`src/rtl/hw_io_pkg.sv`:
```
// Shared constants and state encoding for the pad-input conditioner.
// Imported by the per-channel debouncer and by the top level.
package hw_io_pkg;

    localparam int unsigned N_CH_DEF       = 32'd16;
    localparam int unsigned DEB_CYCLES_DEF = 32'd1000;
    localparam int unsigned CNT_W          = 32'd16;

    typedef enum logic [0:0] {
        STABLE  = 1'b0,
        QUALIFY = 1'b1
    } deb_state_e;

endpackage : hw_io_pkg

```
`src/rtl/hw_deb_channel.sv`:
```
// One conditioner channel: two-flop synchronizer followed by a debounce
// FSM that only commits a new level after DEB_CYCLES consecutive agreeing samples.
module hw_deb_channel
    import hw_io_pkg::*;
#(
    parameter int unsigned DEB_CYCLES = DEB_CYCLES_DEF,
    parameter logic        INIT_VAL   = 1'b1
) (
    input  logic clk,
    input  logic rst,
    input  logic raw_in,
    output logic clean_out,
    output logic chg_pulse
);

    localparam logic [CNT_W-1:0] CNT_LAST = CNT_W'(DEB_CYCLES - 32'd1);
    localparam logic [CNT_W-1:0] CNT_ZERO = {CNT_W{1'b0}};

    logic             s1_q;
    logic             s2_q;
    logic             clean_q;
    logic             clean_d;
    logic             pulse_q;
    logic             pulse_d;
    deb_state_e       state_q;
    deb_state_e       state_d;
    logic [CNT_W-1:0] cnt_q;
    logic [CNT_W-1:0] cnt_d;

    // State register; the synchronizer pair carries no logic between its flops.
    always_ff @(posedge clk) begin
        if (rst) begin
            s1_q    <= INIT_VAL;
            s2_q    <= INIT_VAL;
            clean_q <= INIT_VAL;
            pulse_q <= 1'b0;
            state_q <= STABLE;
            cnt_q   <= CNT_ZERO;
        end else begin
            s1_q    <= raw_in;
            s2_q    <= s1_q;
            clean_q <= clean_d;
            pulse_q <= pulse_d;
            state_q <= state_d;
            cnt_q   <= cnt_d;
        end
    end

    // Debounce next-state; the >= compare keeps the counter from ever wrapping.
    always_comb begin
        state_d = state_q;
        cnt_d   = cnt_q;
        clean_d = clean_q;
        pulse_d = 1'b0;
        case (state_q)
            STABLE: begin
                if (s2_q != clean_q) begin
                    state_d = QUALIFY;
                    cnt_d   = CNT_W'(1);
                end else begin
                    cnt_d   = CNT_ZERO;
                end
            end
            QUALIFY: begin
                if (s2_q == clean_q) begin
                    state_d = STABLE;
                    cnt_d   = CNT_ZERO;
                end else if (cnt_q >= CNT_LAST) begin
                    clean_d = s2_q;
                    pulse_d = 1'b1;
                    state_d = STABLE;
                    cnt_d   = CNT_ZERO;
                end else begin
                    cnt_d   = cnt_q + CNT_W'(1);
                end
            end
            default: begin
                state_d = STABLE;
                cnt_d   = CNT_ZERO;
            end
        endcase
    end

    assign clean_out = clean_q;
    assign chg_pulse = pulse_q;

endmodule : hw_deb_channel

```
`src/rtl/hw_input_conditioner.sv`:
```
// Top level: N_CH independent debounce channels plus sticky per-channel
// event latches (set beats acknowledge) and a registered any-event summary.
module hw_input_conditioner
    import hw_io_pkg::*;
#(
    parameter int unsigned      N_CH       = N_CH_DEF,
    parameter int unsigned      DEB_CYCLES = DEB_CYCLES_DEF,
    parameter logic [N_CH-1:0]  INIT_VAL   = {N_CH{1'b1}}
) (
    input  logic            CLK_100M,
    input  logic            RST,
    input  logic [N_CH-1:0] RAW_IN,
    input  logic [N_CH-1:0] EVT_ACK,
    output logic [N_CH-1:0] CLEAN_OUT,
    output logic [N_CH-1:0] CHG_PULSE,
    output logic [N_CH-1:0] EVT_LATCH,
    output logic            EVT_ANY
);

    logic [N_CH-1:0] evt_latch_q;
    logic [N_CH-1:0] evt_latch_d;
    logic            evt_any_q;
    logic            evt_any_d;

    for (genvar i = 0; i < N_CH; i++) begin : g_ch
        hw_deb_channel #(
            .DEB_CYCLES (DEB_CYCLES),
            .INIT_VAL   (INIT_VAL[i])
        ) u_ch (
            .clk       (CLK_100M),
            .rst       (RST),
            .raw_in    (RAW_IN[i]),
            .clean_out (CLEAN_OUT[i]),
            .chg_pulse (CHG_PULSE[i])
        );
    end

    // A new transition re-arms the latch even if it is being acknowledged that cycle.
    always_comb begin
        evt_latch_d = (evt_latch_q & ~EVT_ACK) | CHG_PULSE;
        evt_any_d   = |evt_latch_q;
    end

    // Event latch and summary registers.
    always_ff @(posedge CLK_100M) begin
        if (RST) begin
            evt_latch_q <= {N_CH{1'b0}};
            evt_any_q   <= 1'b0;
        end else begin
            evt_latch_q <= evt_latch_d;
            evt_any_q   <= evt_any_d;
        end
    end

    assign EVT_LATCH = evt_latch_q;
    assign EVT_ANY   = evt_any_q;

endmodule : hw_input_conditioner

```
`config.mk`:
```
export PLATFORM = asap7
export DESIGN_NAME = hw_input_conditioner
export DESIGN_NICKNAME = d
export VERILOG_FILES = /design/src/rtl/hw_io_pkg.sv /design/src/rtl/hw_deb_channel.sv /design/src/rtl/hw_input_conditioner.sv
export SDC_FILE = /design/constraint.sdc
export NUM_CORES = 1
export LEC_CHECK = 0
export BUFFER_PORTS_ARGS = -buffer_cell BUFx2_ASAP7_75t_R
export CAP_MARGIN = 25
export CORE_MARGIN = 0.75
export CORE_UTILIZATION = 25
export CORNER = BC
export CTS_BUF_LIST = BUFx16f_ASAP7_75t_R
export DETAILED_ROUTE_END_ITERATION = 16
export SYNTH_ARGS = -nofsm -noshare
export SYNTH_HDL_FRONTEND = slang
export SYNTH_HIERARCHICAL = 1
export SYNTH_MINIMUM_KEEP_SIZE = 0
export SYNTH_SLANG_ARGS = --single-unit
```
`constraint.sdc`:
```
# times in ps, capacitances in fF
create_clock -name CLK_100M -period 227 [get_ports CLK_100M]
set_input_delay 22.7 -clock CLK_100M [delete_from_list [all_inputs] [get_ports CLK_100M]]
set_output_delay 22.7 -clock CLK_100M [all_outputs]
set_load 5 [all_outputs]
```
After elaboration in Yosys (flattened, before gate mapping). Index checks and enable logic that the tools add are counted.

RAM bits: 0. Memories: 0. Latch bits: 0. Memory bits (read-only): 0. Register bits: 353. Output and inout bits: 49.

Add/sub/neg operators: 16. Multiplexer cells: 144. Equal/unequal tests: 32. Reductions and logical operators: 33. Shift-type cells: 0. Magnitude comparators: 16. Bitwise logic cells: 35. $mul: 0. Div/mod/pow operators: 0.

Operators by type and width (count): 16-bit two-way mux (32); 16-bit case mux with 2 select lines (16); 16-bit by 1-bit adder with 16-bit output, second input constant (16); 16-bit by 10-bit greater-or-equal comparator with 1-bit output, second input constant (16); 1-bit two-way mux (80); 3-bit AND reduction (16); 3-bit OR reduction (16); 1-bit inverter (32); 1-bit case mux with 2 select lines (16); 16-bit AND (1); 1-bit == test (16); 1-bit inequality test (16); 16-bit inverter (1); 16-bit bitwise OR (1); 16-bit OR reduction (1).

Depth between registers and ports, before layout. Gate-level depths: netlist of run 1.

Word-level depth: 4. Gate-level depth with buffers: 5. Depth with buffers taken out: 4.

Cells and area by module. The synthesis of run 1 kept the hierarchy.

Modules (own cells, without submodules): hw_deb_channel at g_ch[0].u_ch ... (sequential area each 6.124 µm², area each 11.270 µm², cells an instance 74, times used 15); hw_deb_channel at g_ch[9].u_ch (sequential area each 6.124 µm², area each 11.197 µm², cells an instance 71, times used 1); hw_input_conditioner (sequential area each 4.957 µm², area each 9.404 µm², cells an instance 73, times used 1).

Worst setup path after synthesis of run 1. No wires, ideal clock.

Path kind: register -> register. From: register g_ch[0].u_ch.cnt_q[0]. To: register g_ch[0].u_ch.cnt_q[9]. Library setup time: 14.9 ps. Stages on the path, launching flop included: 5. Setup slack: 47.0 ps. Arrival time: 165.1 ps. Cells stage by stage: DFFHQNx1 -> OR5x1 -> OR5x1 -> XOR2x2 -> AND2x4.

Word-level cells in the longest chain between the ends: 4. Elaborated cells on any way between the ends: 5.

Ends and longest elaborated chain: start: declaration (line hw_deb_channel.sv:27) `logic [CNT_W-1:0] cnt_q;`; start signal: assignment (line hw_deb_channel.sv:45) `cnt_q <= cnt_d;`; 16-bit by 1-bit adder with 16-bit output / 16-bit by 10-bit greater-or-equal comparator with 1-bit output (equally long branches) (line hw_deb_channel.sv:74, hw_deb_channel.sv:68); 16-bit two-way mux (*) (line hw_deb_channel.sv:68) `end else if (cnt_q >= CNT_LAST) begin`; 16-bit two-way mux (*) (line hw_deb_channel.sv:65) `if (s2_q == clean_q) begin`; 16-bit case mux with 2 select lines (*) (line hw_deb_channel.sv:55) `case (state_q)`.

Every way passes the cells marked *; elsewhere a longest branch is shown, timed or not. A chain may end at the register's enable or synchronous reset.

Worst setup path after layout of run 1.
From: register g_ch[15].u_ch.cnt_q[0]. To: register g_ch[15].u_ch.cnt_q[9].

Word-level cells in the longest chain between the ends: 4. Elaborated cells on any way between the ends: 5.

Ends and longest elaborated chain (line): start: declaration (hw_deb_channel.sv:27); start signal: assignment (hw_deb_channel.sv:45); 16-bit by 1-bit adder with 16-bit output / 16-bit by 10-bit greater-or-equal comparator with 1-bit output (equally long branches) (hw_deb_channel.sv:74, hw_deb_channel.sv:68); 16-bit two-way mux (*) (hw_deb_channel.sv:68); 16-bit two-way mux (*) (hw_deb_channel.sv:65); 16-bit case mux with 2 select lines (*) (hw_deb_channel.sv:55).

Marked as above.

==> results of run 1 <==
==> flip-flops by register name (all words and copies together), names as in the netlist <==
register	flops
g_ch.u_ch/s1_q	16
g_ch.u_ch/state_q	16
EVT_LATCH	16
g_ch.u_ch/s2_q	16
EVT_ANY	1
g_ch.u_ch/chg_pulse	16
g_ch.u_ch/cnt_q	256
g_ch.u_ch/clean_out	16
==> final cells by class <==
class | instances | area [um^2]
fillers | 3180 | 531
flip-flops and latches | 353 | 103
multi-input cells | 771 | 80.2
repair buffers | 168 | 12.5
well taps | 253 | 7.38
clock buffers | 20 | 6.42
inverters | 97 | 4.24
tie cells | 96 | 4.20
clock inverters | 12 | 0.758
==> timing repair <==
| item | in CTS | in global routing |
|---|---|---|
| hold buffers | 80 | 0 |
| endpoints found under the hold margin | 33 | 0 |
| setup buffers | 0 | 0 |
==> critical path, cell delays in order, from the launching register on <==
cell and delay (ps):
DFFHQNx1 50, OR5x1 46, OR5x1 41, XOR2x2 28, AND2x4 13
==> cell usage after synthesis (all sizes together) <==
library cell    n  area (um^2)
INV            97         4.24
OR2            64         6.53
NAND2         112         9.80
OA211          15         1.75
OR4            46         4.93
NOR3            1        0.160
XNOR2          16         2.57
AND5           17         1.98
TIELO          16        0.700
AND4           35         3.57
DFFHQN        353          103
XOR2           32         5.13
BUF            17         1.53
OR5            47         5.48
OR3            32         3.51
AOI211         17         2.97
AND2           49         5.22
AOI21          16         1.87
OA21           32         3.27
NOR2           32         2.80
AO21           32         2.80
OAI21          17         1.98
AND3          159         13.9
==> final timing paths <==
path                                        startpoint                     end  depth (start not counted)
worst max-delay path            g_ch[15].u_ch/cnt_q[0]  g_ch[15].u_ch/cnt_q[9]                          4
worst min-delay path                         RAW_IN[3]       g_ch[3].u_ch/s1_q                          4
worst max register to register  g_ch[15].u_ch/cnt_q[0]  g_ch[15].u_ch/cnt_q[9]                          4
worst min register to register       g_ch[9].u_ch/s1_q       g_ch[9].u_ch/s2_q                          1
==> power breakdown <==
group	total [uW]	internal, uW	switching, uW
Combinational	126	65.0	60.6
Sequential	2390	2360	27.1
Clock	1640	824	820
Total	4160	3250	908
==> cell families (layout without fill, tap and decap cells) <==
| logic type | Yosys count | count (layout) |
|---|---|---|
| other | 16 | 96 |
| XOR/XNOR | 48 | 48 |
| buffers and inverters | 114 | 297 |
| flip-flops | 353 | 353 |
| AND/OR/NAND/NOR | 594 | 594 |
| AO/OA/AOI/OAI | 129 | 129 |
==> per-layer routing <==
metal  track usage (%)  wire length [um]
M2                9.64              1240
M3                8.69              1420
M4               0.990               163
M5               0.820                95
M6                   0                 0
M7                   0                 0
==> metrics by stage <==
stage	util [%]	hold WS, ps	power (uW)	cell area, um^2
after floorplan	-	17.4	2520	193
after global placement	27.4	30.5	2560	206
after detailed placement	27.4	30.6	2560	206
after CTS	29.2	0.0914	4190	219
after global routing	29.2	2.36	4260	219
final	29.2	4.90	4160	219
==> flow_summary.json, run 1 <==
{
  "core-area_um2": 750,
  "timing.final.crit_share_pct": 83.4,
  "first_pass_iters": 4,
  "final_cell_mix": "DFFHQNx1 (353), BUFx2 (162), AND3x1 (158)",
  "cp_max_fo": 6,
  "yosys.area_share.simple_pct": 30.5,
  "fin_setup_tns_ps": 0,
  "p_per_area_mw_per_mm2": 19000,
  "critical_path.endpoint_type": "register",
  "irDropWorstVdd_mv": 7.18,
  "nets": 1540,
  "drt-total-wl_mm": 2.91,
  "synth_xor_area_share_pct": 4.06,
  "synth_compound_area_share_pct": 7.72,
  "rsz0062_at_grt": "false",
  "maxCapViolCount": 0,
  "drv_slew": 0,
  "min_period_ps": 189,
  "worst-r2r-setup-slack_ps": 38,
  "route.vias.total": 11300,
  "portBuffers": 82,
  "place_ws_ps": 36.7,
  "hp-class": "input pin to register",
  "leakage_uw": 0.137,
  "grt_max_degree": 33,
  "layout_commonest_cell": "DFFHQNx1",
  "clkLatencyLatePin_ps": 61,
  "cts_root_buffer": "BUFx16f",
  "finClkSkew_ps": 8.46,
  "dp_hpwl_mm": 2.08,
  "relSlewSlack_pct": 78.1,
  "start_util_pct": 25.3,
  "critical_path_class": "register to register",
  "synth_comb_area_leader": "simple AND/OR/NAND/NOR gates",
  "cp-start-kind": "register",
  "setup_viol": 0,
  "cts_buffers": 19,
  "die-area_um2": 843,
  "syn_avg_cell_area_um2": 0.151,
  "cts_resized": 0,
  "ys_seq_area_share_pct": 54.3,
  "grt_pass1_wl_mm": 4.79,
  "yosysWarnings": 48,
  "synth_seq_cells": 353,
  "syn2layout_area_growth_pct": 15.3,
  "grt_pass1_vias": 10900,
  "clock-sinks": 353,
  "final_cells": 1770,
  "synth_area_um2": 190,
  "first_iter_violations": 270,
  "fp.dieW_um": 29.0,
  "max_clock_freq_mhz": 5280,
  "wire_per_inst_um": 1.65,
  "cp.arrival_ps": 236,
  "place_inst": 1658,
  "setup_ws_ps": 37.7,
  "overflow": 0,
  "viasPerCell": 6.38,
  "synthAdderAreaFrac_pct": 0,
  "grt_usage_pct": 4.16,
  "rows": 101,
  "status": "finished clean",
  "critPathRequiredTime_ps": 274,
  "drc_errors": 0,
  "place.gp.congestion": 0.510,
  "cts_tree": "done",
  "htree_levels": 1,
  "ios": 83,
  "ant_nets": 0,
  "clk_pin_slew_ps": 15,
  "yosysUniqueCellTypes": 31,
  "syn_inst": 1254,
  "hold_viol_final": 0,
  "worstMarginPinSlew_ps": 70.2,
  "die_h_um": 29.0,
  "layout-drive-gt1-share_pct": 28.9,
  "cts_buffer_depth": 3,
  "diodes": 0
}
Note: power is estimated with default switching activity, not from simulation.
==> run 2, diff against run 1 <==
Clock period 227 ps to 180 ps, I/O delays scaled along.
==> flow_summary.json, run 2 (synthesized netlist as in run 1, its figures left out) <==
{
  "r2r-end": "g_ch[3].u_ch/cnt_q[9]",
  "use_m2_pct": 10.0,
  "cts_root_buffer": "BUFx16f",
  "first_iter_violations": 258,
  "cp.depth": 4,
  "portBuffers": 82,
  "drt-total-wl_mm": 3.03,
  "layout-drive-gt1-share_pct": 36.2,
  "rows": 101,
  "cp_max_fo": 6,
  "slowest_delay_ps": 48,
  "power.total_uw": 5300,
  "grt_max_degree": 27,
  "place_ws_ps": -1.20,
  "dr_wl_m3_mm": 1.50,
  "cp-start-kind": "register",
  "switchingPower_uw": 1170,
  "multi_input_area_um2": 80.2,
  "dr_wl_m4_um": 168,
  "final_cell_mix": "DFFHQNx1 (352), BUFx2 (179), AND3x1 (158)",
  "overflow": 0,
  "p_comb_share_pct": 3.3,
  "grt_usage_pct": 4.36,
  "cts_tree": "done",
  "worstMarginPinSlew_ps": 58.7,
  "clock-sinks": 353,
  "critical_path_class": "register to register",
  "finClkSkew_ps": 6.55,
  "busiest_layer": "M2",
  "syn2layout_area_growth_pct": 23.1,
  "pwr-share-seq_pct": 56.8,
  "cts_buffer_depth": 3,
  "cp_num_buf_inv": 0,
  "setup_viol": 0,
  "clkLatencyLatePin_ps": 59,
  "relSlewSlack_pct": 81.7,
  "wl_m2_mm": 1.28,
  "htree_levels": 1,
  "worst-r2r-setup-slack_ps": 3,
  "largest_reg_flops": 256,
  "cts_buffers": 19,
  "maxCapViolCount": 0,
  "grt_pass1_wl_mm": 5.05,
  "cp_cell_sequence": "OR5x1 > OR5x1 > XOR2x2 > AND2x4",
  "fin_setup_tns_ps": 0,
  "status": "finished clean",
  "hold_depth": 5,
  "irDropWorstVdd_mv": 15.8,
  "hold_viol_final": 0,
  "clock_power_share_pct": 39.9,
  "top_register": "g_ch.u_ch/cnt_q",
  "regToRegStartpoint": "g_ch[3].u_ch/cnt_q[3]",
  "die-area_um2": 843,
  "fp.dieW_um": 29.0,
  "dp_hpwl_mm": 2.26,
  "setup_ws_ps": 3.21,
  "critPathRequiredTime_ps": 234,
  "route.vias.total": 11700,
  "first_pass_iters": 4,
  "max_clock_freq_mhz": 5660,
  "reg2reg_depth": 4,
  "cp_top_family": "simple AND/OR/NAND/NOR gates",
  "grtUsagem3_pct": 9.21,
  "core-area_um2": 750,
  "nFillCells": 3255,
  "cp-startpoint": "g_ch[3].u_ch/cnt_q[3]",
  "place.gp.congestion": 0.519,
  "ant_nets": 0,
  "die_h_um": 29.0,
  "cp.arrival_ps": 230,
  "ios": 83,
  "drc_errors": 0,
  "wire_per_inst_um": 1.56,
  "grt_pass1_vias": 11600,
  "min_period_ps": 177,
  "ff_latch_area_um2": 103,
  "timing.final.crit_share_pct": 98.2,
  "viasPerCell": 6.04,
  "nets": 1708,
  "rsz0062_at_grt": "false",
  "use_m4_pct": 1.07,
  "p_int_uw": 4130,
  "drv_slew": 0,
  "crit_top_cell": "OR5x1",
  "start_util_pct": 25.3,
  "holdWs_ps": 7.94,
  "p_per_area_mw_per_mm2": 22700,
  "leakage_uw": 0.160,
  "layout_commonest_cell": "DFFHQNx1",
  "diodes": 0,
  "p_sw_share_pct": 22.2,
  "clk_pin_slew_ps": 15,
  "crit_end": "g_ch[3].u_ch/cnt_q[9]",
  "hp-class": "input pin to register",
  "critical_path.endpoint_type": "register",
  "slowest_stage": "OR5x1"
}
## run 2: changes by cell type in the layout (fill, tap and decap cells not counted), moves of 2 or more
cell   delta
INVx1     -2
BUFx3   +151
INVx6     +2
BUFx2    +17
INVx2     +2
## run 2: power by group through the flow
| stage | logic (uW) | registers [uW] | clock network (uW) |
|---|---|---|---|
| final | 175 | 3010 | 2110 |
| after global routing | 187 | 3010 | 2230 |
| after CTS | 176 | 3010 | 2150 |
| after detailed placement | 138 | 3110 | 0 |
| after global placement | 137 | 3110 | 0 |
| after floorplan | 75.6 | 3100 | 0 |
## run 2: layout make-up
type	count	area share, %
Timing Repair Buffer	336	11.5
Sequential cell	353	44.1
Multi-Input combinational cell	771	34.4
Tie cell	96	1.80
Inverter	97	1.82
Clock buffer	20	2.75
Tap cell	253	3.16
Clock inverter	14	0.450
## run 2: how the worst min path moves through the flow
stage                  startpoint            endpoint
2_1_floorplan                 RST             EVT_ANY
3_3_place_gp   g_ch[14].u_ch/s1_q  g_ch[14].u_ch/s2_q
3_5_place_dp    g_ch[8].u_ch/s1_q   g_ch[8].u_ch/s2_q
4_1_cts                 RAW_IN[7]   g_ch[7].u_ch/s1_q
5_1_grt                 RAW_IN[7]   g_ch[7].u_ch/s1_q
6_report                RAW_IN[7]   g_ch[7].u_ch/s1_q
## run 2: what timing repair did
action / CTS / global route
setup buffers: 1 / 0
setup endpoints to repair: 1 / 3
hold buffers: 97 / 0
endpoints found under the hold margin: 37 / 0
gates resized for setup: 1 / 0
pin swaps: 0 / 3
## run 2: through the flow
stage	util, %	cells	area, um^2
final	31.1	1940	233
after floorplan	-	1334	193
after global routing	31.1	1940	233
after global placement	29.2	1808	219
after detailed placement	29.2	1808	219
after CTS	31.1	1940	233
## run 2: tightest hold or removal path: cells and delay by family
kind | cells | cell delay [ps]
buffers and inverters | 4 | 47
and+or+nand+nor | 1 | 14
## run 2: layer usage
metal	part of all wire, %	up-vias
M7	0	-
M6	0	0
M5	2.6	0
M4	5.5	77
M3	50	312
M2	42	6231
M1	-	5094
==> run 3, diff against run 2 <==
==> constraint.sdc (replaced) <==
# times in ps, capacitances in fF
create_clock -name CLK_100M -period 180 [get_ports CLK_100M]
set_input_delay 9 -clock CLK_100M [delete_from_list [all_inputs] [get_ports CLK_100M]]
set_output_delay 9 -clock CLK_100M [all_outputs]
set_load 5 [all_outputs]
==> flow_summary.json, run 3 (synthesized netlist as in run 1, its figures left out) <==
{
  "status": "finished clean",
  "irDropWorstVdd_mv": 16.3,
  "wl_m2_mm": 1.28,
  "fin_setup_tns_ps": 0,
  "max_clock_freq_mhz": 5680,
  "grtUsagem3_pct": 9.66,
  "min_period_ps": 176,
  "final_cells": 1956,
  "critical_path.endpoint_type": "register",
  "first_pass_iters": 3,
  "crit_end": "g_ch[13].u_ch/cnt_q[9]",
  "rows": 101,
  "cp_max_fo": 6,
  "hp-class": "input pin to register",
  "hp-start": "EVT_ACK[1]",
  "viasPerCell": 6.10,
  "setup_ws_ps": 3.95,
  "use_m4_pct": 1.06,
  "syn2layout_area_growth_pct": 23.9,
  "ant_nets": 0,
  "nets": 1726,
  "place_ws_ps": 0.963,
  "first_iter_violations": 252,
  "route.vias.total": 11900,
  "final_cell_mix": "DFFHQNx1 (353), BUFx2 (202), AND3x1 (158)",
  "portBuffers": 82,
  "clock-sinks": 353,
  "grt_max_degree": 32,
  "timing.final.crit_share_pct": 97.8,
  "reg2reg_depth": 4,
  "cts_setup_buffers": 0,
  "cts_buffers": 19,
  "drt-total-wl_mm": 3.09,
  "cts_root_buffer": "BUFx16f",
  "ios": 83,
  "worstMarginPinSlew_ps": 58.2,
  "start_util_pct": 25.3,
  "dr_wl_m4_um": 155,
  "regToRegStartpoint": "g_ch[13].u_ch/cnt_q[4]",
  "use_m2_pct": 9.80,
  "cts_tree": "done",
  "top_register": "g_ch.u_ch/cnt_q",
  "overflow": 0,
  "htree_levels": 1,
  "grt_pass1_vias": 11900,
  "worst-r2r-setup-slack_ps": 4,
  "drc_errors": 0,
  "p_per_area_mw_per_mm2": 22700,
  "busiest_layer": "M2",
  "hold_viol_final": 0,
  "fp.dieW_um": 29.0,
  "cp-startpoint": "g_ch[13].u_ch/cnt_q[4]",
  "layout-drive-gt1-share_pct": 36.9,
  "dp_hpwl_mm": 2.25,
  "place_inst": 1804,
  "diodes": 0,
  "cp.arrival_ps": 226,
  "dr_wl_m3_mm": 1.56,
  "maxCapViolCount": 0,
  "core-area_um2": 750,
  "relSlewSlack_pct": 81.8,
  "clkLatencyLatePin_ps": 59,
  "grt_usage_pct": 4.42,
  "critPathRequiredTime_ps": 230,
  "cp-start-kind": "register",
  "setup_viol": 0,
  "die-area_um2": 843,
  "cts_buffer_depth": 3,
  "r2r-end": "g_ch[13].u_ch/cnt_q[9]",
  "clk_pin_slew_ps": 14,
  "final_core_util_pct": 31.3,
  "wire_per_inst_um": 1.58,
  "die_h_um": 29.0,
  "layout_commonest_cell": "DFFHQNx1",
  "critical_path_class": "register to register",
  "rsz0062_at_grt": "false",
  "drv_slew": 0,
  "leakage_uw": 0.161,
  "place.gp.congestion": 0.524,
  "grt_pass1_wl_mm": 5.12,
  "largest_reg_flops": 256,
  "nFillCells": 3262,
  "finClkSkew_ps": 6.10
}
==> run 3: worst max-delay path, stage by stage (launching register included) <==
cell	delay, ps
DFFHQNx1	43
OR5x1	48
OR5x1	37
XOR2x2	27
AND2x4	13
==> run 3: per-stage QoR <==
step	hold WS [ps]	cell area, um^2	power [uW]
2_1_floorplan	3.73	193	3180
3_3_place_gp	25.2	219	3240
3_5_place_dp	25.1	219	3240
4_1_cts	0.0270	235	5370
5_1_grt	2.55	235	5460
6_report	4.06	235	5320
==> run 3: timing repair <==
| item | CTS | global route |
|---|---|---|
| endpoints found under the hold margin | 45 | 0 |
| hold buffers | 120 | 0 |
| gates resized for setup | 0 | 2 |
| setup endpoints to repair | 0 | 2 |
==> run 3: area by class of cell <==
class | count | area, um^2 | area share [%]
Tap cell | 253 | 7.38 | 3.14
Clock buffer | 21 | 6.74 | 2.87
Tie cell | 96 | 4.20 | 1.79
Clock inverter | 11 | 0.758 | 0.323
Multi-Input combinational cell | 771 | 80.3 | 34.2
Inverter | 97 | 4.24 | 1.81
Sequential cell | 353 | 103 | 43.8
Timing Repair Buffer | 354 | 28.4 | 12.1
==> run 3: worst min path at each step <==
stage                    endpoint  slack (ps)  cells past startpoint
2_1_floorplan             EVT_ANY           4                      1
3_3_place_gp   g_ch[12].u_ch/s1_q          25                      2
3_5_place_dp    g_ch[7].u_ch/s1_q          25                      2
4_1_cts              EVT_LATCH[5]        0.03                      6
5_1_grt              EVT_LATCH[1]           3                      6
6_report             EVT_LATCH[1]           4                      6
==> run 3: layer usage <==
layer / vias to the layer above / part of all wire (%)
M7: - / 0
M6: 0 / 0
M5: 0 / 3.0
M4: 82 / 5.0
M3: 308 / 51
M2: 6404 / 41
M1: 5128 / -
==> run 3: report_power, final <==
group | internal [uW] | switching (uW) | leakage (uW)
Clock | 1090 | 1040 | 0.00734
Combinational | 98.6 | 83.8 | 0.0984
Sequential | 2980 | 31.6 | 0.0552
Total | 4170 | 1150 | 0.161
